## src/rtl/a2b_ctrl.sv

```systemverilog
// Sequencing front-end for the CGV14 arithmetic-to-Boolean converter: accepts masked
// shares, draws the converter's randomness from an xorshift32 generator, returns Boolean shares.
module a2b_ctrl #(
  parameter int unsigned k       = 16,
  parameter logic [31:0] SEED    = 32'h2545F491,
  parameter int unsigned TIMEOUT = 15
) (
  input  logic         clk_i,
  input  logic         rst_i,
  input  logic [31:0]  seed_i,
  input  logic         seed_load_i,
  input  logic         in_valid_i,
  output logic         in_ready_o,
  input  logic [k-1:0] A0_i,
  input  logic [k-1:0] A1_i,
  output logic         conv_start_o,
  output logic [k-1:0] conv_A0_o,
  output logic [k-1:0] conv_A1_o,
  output logic [k-1:0] conv_R0_o,
  output logic [k-1:0] conv_R1_o,
  output logic [k-2:0] conv_Rxy_o,
  output logic [k-2:0] conv_Rxc_o,
  output logic [k-2:0] conv_Ryc_o,
  input  logic         conv_finish_i,
  input  logic [k-1:0] conv_B0_i,
  input  logic [k-1:0] conv_B1_i,
  output logic         out_valid_o,
  input  logic         out_ready_i,
  output logic [k-1:0] B0_o,
  output logic [k-1:0] B1_o,
  output logic         err_o,
  output logic [15:0]  count_o
);

  localparam int unsigned RAND_W = 5 * k - 3;
  localparam int unsigned NW     = (RAND_W + 31) / 32;
  localparam int unsigned IW     = (NW > 1) ? $clog2(NW) : 1;
  localparam int unsigned TW     = (TIMEOUT > 1) ? $clog2(TIMEOUT) : 1;

  typedef enum logic [2:0] {S_IDLE, S_GEN, S_START, S_WAIT, S_OUT} state_e;

  function automatic logic [31:0] xs_step(input logic [31:0] x);
    logic [31:0] y;
    y = x ^ (x << 13);
    y = y ^ (y >> 17);
    y = y ^ (y << 5);
    return y;
  endfunction

  state_e           state_q, state_d;
  logic [31:0]      rng_q, rng_d;
  logic [NW*32-1:0] w_q, w_d;
  logic [IW-1:0]    idx_q, idx_d;
  logic [TW-1:0]    tmo_q, tmo_d;
  logic [k-1:0]     a0_q, a0_d, a1_q, a1_d;
  logic [k-1:0]     b0_q, b0_d, b1_q, b1_d;
  logic             err_q, err_d;
  logic [15:0]      cnt_q, cnt_d;

  always_ff @(posedge clk_i or posedge rst_i) begin
    if (rst_i) begin
      state_q <= S_IDLE;
      rng_q   <= SEED;
      w_q     <= '0;
      idx_q   <= '0;
      tmo_q   <= '0;
      a0_q    <= '0;
      a1_q    <= '0;
      b0_q    <= '0;
      b1_q    <= '0;
      err_q   <= 1'b0;
      cnt_q   <= '0;
    end else begin
      state_q <= state_d;
      rng_q   <= rng_d;
      w_q     <= w_d;
      idx_q   <= idx_d;
      tmo_q   <= tmo_d;
      a0_q    <= a0_d;
      a1_q    <= a1_d;
      b0_q    <= b0_d;
      b1_q    <= b1_d;
      err_q   <= err_d;
      cnt_q   <= cnt_d;
    end
  end

  always_comb begin
    state_d = state_q;
    rng_d   = rng_q;
    w_d     = w_q;
    idx_d   = idx_q;
    tmo_d   = tmo_q;
    a0_d    = a0_q;
    a1_d    = a1_q;
    b0_d    = b0_q;
    b1_d    = b1_q;
    err_d   = err_q;
    cnt_d   = cnt_q;
    case (state_q)
      S_IDLE: begin
        // Reseed takes effect on the same edge as an accept, so GEN steps from the new seed.
        if (seed_load_i) rng_d = (seed_i == '0) ? SEED : seed_i;
        if (in_valid_i) begin
          a0_d    = A0_i;
          a1_d    = A1_i;
          err_d   = 1'b0;
          idx_d   = '0;
          state_d = S_GEN;
        end
      end
      S_GEN: begin
        rng_d = xs_step(rng_q);
        for (int i = 0; i < int'(NW); i++) begin
          if (idx_q == IW'(i)) w_d[i*32 +: 32] = rng_d;
        end
        idx_d = idx_q + 1'b1;
        if (idx_q == IW'(NW - 1)) state_d = S_START;
      end
      S_START: begin
        tmo_d   = '0;
        state_d = S_WAIT;
      end
      S_WAIT: begin
        if (conv_finish_i) begin
          b0_d    = conv_B0_i;
          b1_d    = conv_B1_i;
          cnt_d   = cnt_q + 16'd1;
          state_d = S_OUT;
        end else if (tmo_q == TW'(TIMEOUT - 1)) begin
          err_d   = 1'b1;
          state_d = S_IDLE;
        end else begin
          tmo_d = tmo_q + 1'b1;
        end
      end
      S_OUT: begin
        if (out_ready_i) state_d = S_IDLE;
      end
      default: state_d = S_IDLE;
    endcase
  end

  always_comb begin
    in_ready_o   = (state_q == S_IDLE);
    conv_start_o = (state_q == S_START);
    out_valid_o  = (state_q == S_OUT);
  end

  // Randomness slices: {Ryc, Rxc, Rxy, R1, R0} is the low RAND_W bits of {w(NW-1)..w0}.
  assign conv_R0_o  = w_q[k-1:0];
  assign conv_R1_o  = w_q[2*k-1:k];
  assign conv_Rxy_o = w_q[3*k-2:2*k];
  assign conv_Rxc_o = w_q[4*k-3:3*k-1];
  assign conv_Ryc_o = w_q[5*k-4:4*k-2];

  assign conv_A0_o = a0_q;
  assign conv_A1_o = a1_q;
  assign B0_o      = b0_q;
  assign B1_o      = b1_q;
  assign err_o     = err_q;
  assign count_o   = cnt_q;

  if (NW * 32 > RAND_W) begin : g_pad
    logic unused_pad;
    assign unused_pad = ^w_q[NW*32-1:RAND_W];
  end

endmodule

```

## config.mk

```make
export PLATFORM = ihp-sg13g2
export DESIGN_NAME = a2b_ctrl
export DESIGN_NICKNAME = d
export VERILOG_FILES = /design/src/rtl/a2b_ctrl.sv
export SDC_FILE = /design/constraint.sdc
export NUM_CORES = 1
export LEC_CHECK = 0
export BUFFER_PORTS_ARGS = -buffer_cell sg13g2_buf_2
export CAP_MARGIN = 20
export CELL_PAD_IN_SITES_DETAIL_PLACEMENT = 1
export CELL_PAD_IN_SITES_GLOBAL_PLACEMENT = 2
export CORE_MARGIN = 22
export CORE_UTILIZATION = 35
export CTS_BUF_LIST = sg13g2_buf_16
export CTS_CLUSTER_SIZE = 8
export DETAILED_ROUTE_END_ITERATION = 6
export GPL_ROUTABILITY_DRIVEN = 0
export PLACE_DENSITY_LB_ADDON = 0.1
export REMOVE_ABC_BUFFERS = 1
export SETUP_SLACK_MARGIN = 0.3
export SKIP_LAST_GASP = 1
export SLEW_MARGIN = 25
export SYNTH_ARGS = -nofsm -noshare
export SYNTH_HDL_FRONTEND = slang
export SYNTH_SLANG_ARGS = --single-unit
```

## constraint.sdc

```tcl
create_clock -name clk_i -period 13.1 [get_ports clk_i]
set_input_delay 2.62 -clock clk_i [delete_from_list [all_inputs] [get_ports clk_i]]
set_output_delay 2.62 -clock clk_i [all_outputs]
set_load 0.005 [all_outputs]
```

==> results of run 1 <==
==> cell usage in the layout, fill, tap and decap left out, types with 4 or more instances in the layout <==
cell type	instances
buf_1	78
o21ai_1	116
a21oi_1	4
nand2_1	91
a221oi_1	22
buf_2	262
nand4_1	6
xnor2_1	67
inv_1	15
buf_16	49
a21o_1	5
dfrbpq_1	199
or2_1	14
xor2_1	20
a22oi_1	12
nor4_1	8
mux2_1	68
nor3_1	5
nor2_1	21
and2_1	6
nand3_1	15
==> routing by layer <==
metal	wire length [µm]	share of wire, %	track usage, %
Metal2	20600	51	18.6
Metal4	332	0.83	0
Metal3	19200	48	13.8
Metal5	0	0	0
==> path summary, 6_finish.rpt <==
check                              end           from
setup / recovery               B0_o[9]  conv_finish_i
setup reg to reg               B0_o[9]     state_q[0]
hold reg to reg            count_o[15]    count_o[15]
hold / removal             count_o[15]    count_o[15]
max in group asynchronous  count_o[12]          rst_i
min in group asynchronous      w_q[23]          rst_i
==> cells by family (layout without fill, tap and decap cells) <==
kind of cell / after synthesis / count (layout) / synth area share [%]
buffers and inverters: 54 / 404 / 2.67
flip-flops: 199 / 199 / 61.9
AND/OR/NAND/NOR: 178 / 178 / 9.37
multiplexers: 68 / 68 / 7.84
AO/OA/AOI/OAI: 159 / 159 / 10.2
XOR/XNOR: 87 / 87 / 8.02
==> power groups by stage <==
stage,Sequential [W],Clock (W),Combinational [W]
2_1_floorplan,0.00134,0,0.000589
3_3_place_gp,0.00136,0,0.000989
3_5_place_dp,0.00136,0,0.00100
4_1_cts,0.00135,0.000775,0.00100
5_1_grt,0.00138,0.000799,0.00110
6_report,0.00135,0.000766,0.000977
==> cell usage after synthesis, types with 3 or more instances <==
cell type / number
nand3_1: 15
nand4_1: 6
buf_1: 30
nor2b_1: 3
and2_1: 6
a21o_1: 5
a22oi_1: 12
dfrbpq_1: 199
inv_1: 8
nand2b_1: 3
nand2_1: 91
nor2_1: 21
nor4_1: 8
xor2_1: 20
o21ai_1: 116
a21oi_1: 4
mux2_1: 68
nor3_1: 5
a221oi_1: 22
or2_1: 14
xnor2_1: 67
buf_2: 15
==> flip-flops by register name (all words and copies together), names as in the netlist <==
name       cells
err_o          1
count_o       16
B0_o          16
conv_A0_o     16
state_q        3
idx_q          2
w_q           77
rng_q         32
conv_A1_o     16
tmo_q          4
B1_o          16
==> metrics by stage <==
stage / worst slack (ns) / power (W)
finish: 8.85 / 0.00309
global route: 8.73 / 0.00327
CTS: 8.88 / 0.00313
detailed placement: 8.54 / 0.00236
global placement: 8.58 / 0.00235
floorplan: 6.90 / 0.00193
==> cell type report <==
cell class	instances	area [µm²]
Clock inverter	7	38.1
Inverter	8	43.5
Sequential cell	199	9750
Timing Repair Buffer	340	2940
Multi-Input combinational cell	492	5570
Clock buffer	49	2220
Fill cell	2815	23400
==> worst register-to-register path, delay by kind of cell, from the launching register on <==
| kind | cells | stage delay, ns |
|---|---|---|
| multiplexers | 1 | 0.21 |
| flip-flops | 1 | 0.26 |
| AND/OR/NAND/NOR | 1 | 0.45 |
| buffers and inverters | 6 | 1.40 |
==> impl_metrics.toml, run 1 <==
[run_status]
status = "finished, violations left"
failed_checks = "fanout limit"

[yosys]
synth_cell_type_count = 28
yosysTopAreaCell = "dfrbpq_1"
synth_cells = 745
yosysSeqAreaShare_pct = 61.9
synthFlopType = "dfrbpq_1"
synth_area_leaders = "dfrbpq_1 62%, mux2_1 7.8%, o21ai_1 6.7%"
synth_seq_cells = 199
synth-warning-count = 1
synth_top_cell_area_share_pct = 61.9
syn-mean-instance-area_um2 = 21.1
synth_area_mm2 = 0.0157

[sta]
hold_violations = 0
drv_fanout = 1
relSlewSlack_pct = 79.7
finalCritPeriodShare_pct = 32.4
finalSetupTns_ns = 0
hold_slack_ns = 0.274
finalClockSkew_ns = 0.00437
finalCriticalPeriod_ns = 4.25
max_clock_freq_mhz = 235
tightest_slew_ns = 0.510
setup_viol = 0
rsz0062_at_grt = "false"
maxSlewViolCount = 0

[drt]
ant_nets = 0
drt_pre_antenna_iters = 4
vias_per_cell = 6.01
drc_errors = 0
vias = 6578
wl_per_cell_um = 36.7
drt_wl_total_um = 40100
drtIter0Drc = 245

[worst_setup_path]
slowest_delay_ns = 0.42
cpMostUsedCell = "buf_1"
crit_path_cell_trace = "buf_2 -> inv_1 -> nor3_1 -> buf_1 -> buf_1 -> buf_1 -> buf_1 -> mux2_1"
critPathKind = "primary input to flop"
cp.required_ns = 13.27
path_depth = 8
cp_slowest_cell = "nor3_1"
crit_path_end_kind = "flop"
crit_family = "buffers and inverters"
start_kind = "primary input"
arrival_ns = 4.42
reg2regPathDepth = 8
r2r_slack_ns = 10.67
cp_max_fo = 8
path_buf_inv = 6

[pwr]
powerDensity_mw_per_mm2 = 150
worst_ir_drop_vdd_mv = 2.45
p_int_w = 0.00221
power.switching_w = 0.000882
power_frac_seq_pct = 43.6
comb_power_share_pct = 31.6
p_sw_share_pct = 28.5
p_leak_nw = 1540
power_frac_clock_pct = 24.8

[finish]
nets = 1192
final_util_pct = 46.7
syn_to_final_growth_pct = 30.7
fin_cells = 1095
antenna_cells = 0
finish.instance_area_mm2 = 0.0206
drive_above_1_share_pct = 28.6

[place]
dpl-instance-area_mm2 = 0.0183
port_buffers = 262
hpwl_um = 32400
dp_cells = 1039

[clock_network]
cts.hold.buffers_added = 0
clock_latency_ns = 0.29
cts_max_path_buffers = 3
htree_num_levels = 5
root_buffer = "buf_16"
cts.sinks = 199
cts_buffers = 49
clkSlewWorstSetupHoldPaths_ns = 0.02
cts_tree = "done"
cts_setup_buffers = 0
post_cts_resized = 0

[floorplanning]
start_util_pct = 35.8
dieArea_mm2 = 0.0656
fp.dieW_um = 256
die_h_um = 256
pin_count = 263
row_count = 55
core_mm2 = 0.0440
tapCellCount = 0

[job]
maxCapViolCount = 0

[global_routing]
grt_overflow = 0
grt_pass1_wl_um = 58300
track_usage_pct = 7.99
antenna_found_initial = 0
grt_max_degree = 17
grt_pass1_vias = 7572

[hold_path]
min_path_cells = 1
holdCritPathClass = "flop to flop"
No activity file was read; power rests on OpenSTA's default activity.
==> run 2, diff against run 1 <==
Settings changed: ABC_AREA set to 1, CORE_UTILIZATION 35 to 32.
Clock period 13.1 ns to 3.75 ns, I/O delays scaled along.
==> run 2 against run 1 <==
The flow still finishes with violations (fanout limit). Count of clock-buffer cells in the layout unchanged. Cell area decreased by 1.2%. Cell count increased by 0.91%. Sequential share of layout area increased by 0.58 points. Total power increased to 3.4 times the previous value. Synthesized cell count increased by 0.13%. Sequential power increased to 3.5 times the previous value. Sequential cell count unchanged. Register-to-register slack got worse by 8.9 ns. Die area increased by 5.8%. Clock power increased to 3.5 times the previous value.
==> impl_metrics.toml, run 2 <==
[run_status]
status = "finished, violations left"
failed_checks = "fanout limit"

[worst_setup_path]
r2r_slack_ns = 1.79
cp.required_ns = 3.92
cp_max_fo = 8
crit_path_end_kind = "flop"
critPathKind = "flop to flop"
start_kind = "flop"
arrival_ns = 2.12

[sta]
finalCriticalPeriod_ns = 1.96
hold_violations = 0
maxSlewViolCount = 0
drv_fanout = 1
finalClockSkew_ns = 0.00512
relSlewSlack_pct = 84.5
finalCritPeriodShare_pct = 52.2
setup_ws_ns = 1.79
tightest_slew_ns = 0.387
setup_viol = 0
rsz0062_at_grt = "false"
max_clock_freq_mhz = 511

[clock_network]
clock_latency_ns = 0.29
cts_tree = "done"
cts.sinks = 199
post_cts_resized = 0
clkSlewWorstSetupHoldPaths_ns = 0.02
cts.hold.buffers_added = 0
cts_buffers = 49
root_buffer = "buf_16"
htree_num_levels = 5
cts_setup_buffers = 0
cts_max_path_buffers = 3

[yosys]
ys_top_cells_by_count = "199 x dfrbpq_1, 93 x a21oi_1, 93 x nor2_1, 67 x mux2_1, 48 x xnor2_1"
yosysTopAreaCell = "dfrbpq_1"
synthFlopType = "dfrbpq_1"
synth_cell_type_count = 24
yosysSeqAreaShare_pct = 63.3
synth-warning-count = 1
yosysMostFrequentCell = "dfrbpq_1"
synth_area_leaders = "dfrbpq_1 63%, mux2_1 7.9%, a21oi_1 5.5%"
synth_top_cell_area_share_pct = 63.3
synth_area_mm2 = 0.0154
synth_cells = 746
syn-mean-instance-area_um2 = 20.6
synth_seq_cells = 199

[finish]
syn_to_final_growth_pct = 31.9
antenna_cells = 0
nets = 1202
drive_above_1_share_pct = 29.2
reg.largest.list = "w_q x77, rng_q x32"
layout.cells.most_common_list = "266 x buf_2, 199 x dfrbpq_1, 93 x nor2_1, 93 x a21oi_1, 76 x buf_1"
top_register = "w_q"
layout_commonest_cell = "buf_2"
largest_reg_flops = 77
final_util_pct = 43.1

[global_routing]
grt_pass1_wl_um = 57000
antenna_found_initial = 0
grt_overflow = 0
track_usage_pct = 7.39
grt_max_degree = 17
grt_pass1_vias = 7510

[pwr]
worst_ir_drop_vdd_mv = 16.7
fin_total_pwr_w = 0.0106
powerDensity_mw_per_mm2 = 521
p_leak_nw = 1750

[place]
pre_cts_ws_ns = 1.70
port_buffers = 262
hpwl_um = 32100

[floorplanning]
tapCellCount = 0
die_h_um = 263
fp.dieW_um = 263
core_mm2 = 0.0472
start_util_pct = 32.7
dieArea_mm2 = 0.0694
row_count = 57
pin_count = 263

[hold_path]
holdCritPathClass = "flop to flop"

[drt]
wl_per_cell_um = 35.7
dr_wl_metal4_um = 102
dr_wl_metal3_um = 20200
vias = 6508
drc_errors = 0
wl_metal2_um = 19200
drt_pre_antenna_iters = 4
ant_nets = 0
vias_per_cell = 5.89
drt_wl_total_um = 39500
drtIter0Drc = 160

[job]
maxCapViolCount = 0
[run 2: cell count changes in the layout (fill, tap and decap cells not counted), moves of 6 or more]
cell,delta
inv_1,+37
a21oi_1,+89
nor2_1,+72
and2_1,-6
a221oi_1,-22
or2_1,-13
nand3_1,-7
o21ai_1,-80
xnor2_1,-19
a22oi_1,+12
xor2_1,+7
nand2_1,-61
[run 2: final cells by class]
type	instances	area [µm²]
clock inverters	7	38.1
multi-input cells	463	5100
flip-flops and latches	199	9750
clock buffers	49	2220
repair buffers	342	2960
inverters	45	245
fillers	3065	26800
[run 2: stage by stage]
| stage | TNS (ns) | hold WS (ns) | cells | instance area, µm² |
|---|---|---|---|---|
| 3_3_place_gp | 0 | 0.283 | 1049 | 18100 |
| 2_1_floorplan | -115.76 | 0.274 | 707 | 15100 |
| 3_5_place_dp | 0 | 0.289 | 1049 | 18100 |
| 5_1_grt | 0 | 0.312 | 1105 | 20300 |
| 4_1_cts | 0 | 0.296 | 1105 | 20300 |
| 6_report | 0 | 0.290 | 1105 | 20300 |
[run 2: logic make-up (layout without fill, tap and decap cells)]
family / Yosys count / in the layout / synth area share [%]
flip-flops: 199 / 199 / 63.3
AND/OR/NAND/NOR: 168 / 168 / 8.87
AO/OA/AOI/OAI: 153 / 153 / 9.29
buffers and inverters: 84 / 443 / 3.59
XOR/XNOR: 75 / 75 / 7.07
multiplexers: 67 / 67 / 7.89
[run 2: power by group]
part           internal [W]  switching [W]
combinational       0.00139        0.00186
sequential          0.00429       0.000380
clock               0.00190       0.000770
total               0.00758        0.00301
[run 2: worst paths after layout]
path / from / to / depth (start not counted)
max in group asynchronous: rst_i / w_q[51] / 6
hold reg to reg: count_o[6] / count_o[6] / 1
setup / recovery: state_q[2] / w_q[18] / 10
min in group asynchronous: rst_i / w_q[39] / 2
setup reg to reg: state_q[2] / w_q[18] / 10
hold / removal: count_o[6] / count_o[6] / 1
[run 2: layer usage]
layer / vias to the layer above / share of wire, % / global-route usage, %
Metal1: 3384 / - / -
Metal2: 3103 / 49 / 16.3
Metal3: 21 / 51 / 13.5
Metal4: 0 / 0.26 / 0
Metal5: - / 0 / 0
[run 2: worst max-delay path, stage by stage, from the launching register on]
cell and delay (ns):
dfrbpq_1 0.20, nor2_1 0.16, nand2_2 0.18, inv_1 0.22
nand2_1 0.13, nor2_1 0.23, buf_1 0.25, buf_1 0.17
buf_1 0.17, nor2_1 0.06, a21oi_1 0.06
==> run 3, diff against run 2 <==
Settings changed: ABC_AREA 1 to 0.
Clock period 3.75 ns to 1.8 ns, I/O delays scaled along.
==> run 3 against run 2 <==
Total power up 120%. Combinational power up 130%. The flow still finishes with violations (fanout limit). Wire length up 7.0%. Cell count up 2.0%. Non-clock buffer count up 30. Critical path type is now flop to output port. Highest routed layer unchanged. Clock power up 110%. Worst setup slack worse by 1.4 ns. Register-to-register slack worse by 1.3 ns.
==> impl_metrics.toml, run 3 (same netlist as run 1, synthesis figures left out) <==
[pwr]
fin_total_pwr_w = 0.0228
comb_power_share_pct = 32.3
p_sw_share_pct = 29.0
power_frac_clock_pct = 24.6
power.switching_w = 0.00662
power_frac_seq_pct = 43.1
worst_ir_drop_vdd_mv = 20.3
p_int_w = 0.0162
powerDensity_mw_per_mm2 = 1090
p_leak_nw = 1800

[sta]
setup_ws_ns = 0.403
max_clock_freq_mhz = 716
finalSetupTns_ns = 0
drv_fanout = 1
maxSlewViolCount = 0
finalClockSkew_ns = 0.00656
finalCritPeriodShare_pct = 77.6
rsz0062_at_grt = "true"
relSlewSlack_pct = 84.8
tightest_slew_ns = 0.381
hold_violations = 0
finalCriticalPeriod_ns = 1.40
setup_viol = 0

[worst_setup_path]
r2r_slack_ns = 0.47
crit_path_cell_trace = "nand2b_2 -> buf_1 -> nor2_1 -> buf_2"
critPathKind = "flop to output port"
crit_family = "simple AND/OR/NAND/NOR gates"
path_buf_inv = 2
start_kind = "flop"
cp_max_fo = 7
slowest_delay_ns = 0.22
cp.required_ns = 1.44
arrival_ns = 1.04
crit_path_end_kind = "output port"
cp_slowest_cell = "dfrbpq_1"

[finish]
antenna_cells = 0
fin_cells = 1127
drive_above_1_share_pct = 30.2
layout_commonest_cell = "buf_2"
syn_to_final_growth_pct = 32.9
reg.largest.list = "w_q x77, rng_q x32"
layout.cells.most_common_list = "278 x buf_2, 198 x dfrbpq_1, 116 x o21ai_1, 91 x nand2_1, 87 x buf_1"
top_register = "w_q"
largest_reg_flops = 77
nets = 1224

[place]
hpwl_um = 34200
dp_cells = 1071
port_buffers = 262
pre_cts_ws_ns = 0.253

[floorplanning]
start_util_pct = 32.5
die_h_um = 266
dieArea_mm2 = 0.0707
row_count = 58
fp.dieW_um = 266
tapCellCount = 0
core_mm2 = 0.0485
pin_count = 263

[clock_network]
cts.hold.buffers_added = 0
clkSlewWorstSetupHoldPaths_ns = 0.02
cts_tree = "done"
htree_num_levels = 5
post_cts_resized = 1
clock_latency_ns = 0.29
root_buffer = "buf_16"
cts_buffers = 49
cts_max_path_buffers = 3
cts_setup_buffers = 0
cts.sinks = 199

[drt]
drtIter0Drc = 278
drt_wl_total_um = 42200
ant_nets = 0
drt_pre_antenna_iters = 4
drc_errors = 0
vias = 6772
vias_per_cell = 6.01
wl_per_cell_um = 37.5

[global_routing]
grt_max_degree = 17
antenna_found_initial = 0
track_usage_pct = 7.83
grt_pass1_wl_um = 60800
grt_pass1_vias = 7822
grt_overflow = 0

[run_status]
status = "finished, violations left"
failed_checks = "fanout limit"

[hold_path]
holdCritPathClass = "primary input to flop"

[job]
maxCapViolCount = 0
==> run 3: area by class of cell <==
| class | instances | area, µm² |
|---|---|---|
| clock inverter | 7 | 38.1 |
| sequential | 199 | 9750 |
| clock buffer | 49 | 2220 |
| multi-input combinational | 492 | 5590 |
| inverter | 8 | 43.5 |
| fill | 3170 | 27600 |
| timing repair buffer | 372 | 3280 |
==> run 3: metal layers <==
layer	up-vias	routed length (µm)	part of all wire (%)	GRT usage [%]
Metal1	3517	-	-	-
Metal2	3211	21900	52	18.4
Metal3	44	19900	47	13.4
Metal4	0	369	0.87	0
Metal5	-	0	0	0
==> run 3: path summary, 6_finish.rpt <==
check	startpoint	to	cells after the start
max in group asynchronous	rst_i	idx_q[1]	6
min in group asynchronous	rst_i	rng_q[2]	2
setup reg to reg	state_q[2]	B0_o[2]	5
hold / removal	seed_i[24]	rng_q[24]	2
hold reg to reg	w_q[6]	w_q[6]	2
setup / recovery	state_q[2]	conv_start_o	4
==> run 3: power groups by stage <==
stage          Combinational (W)  Clock, W  Sequential [W]
2_1_floorplan            0.00428         0         0.00978
3_3_place_gp             0.00748         0         0.00989
3_5_place_dp             0.00757         0         0.00988
4_1_cts                  0.00757   0.00568         0.00987
5_1_grt                  0.00829   0.00586          0.0100
6_report                 0.00738   0.00560         0.00983
==> run 3: per-stage QoR <==
step | utilization (%) | hold slack (ns) | cell area, µm²
after CTS | 43.1 | 0.194 | 20900
after global routing | 43.1 | 0.174 | 20900
after floorplan | - | 0.268 | 15400
final | 43.1 | 0.230 | 20900
after detailed placement | 38.4 | 0.275 | 18600
after global placement | 38.4 | 0.270 | 18600
==> run 3: worst reg2reg max path, delay by kind of cell (launching register included) <==
family	cells	stage delay [ns]
buffers and inverters	2	0.45
AND/OR/NAND/NOR	2	0.34
flip-flops	1	0.22
multiplexers	1	0.21
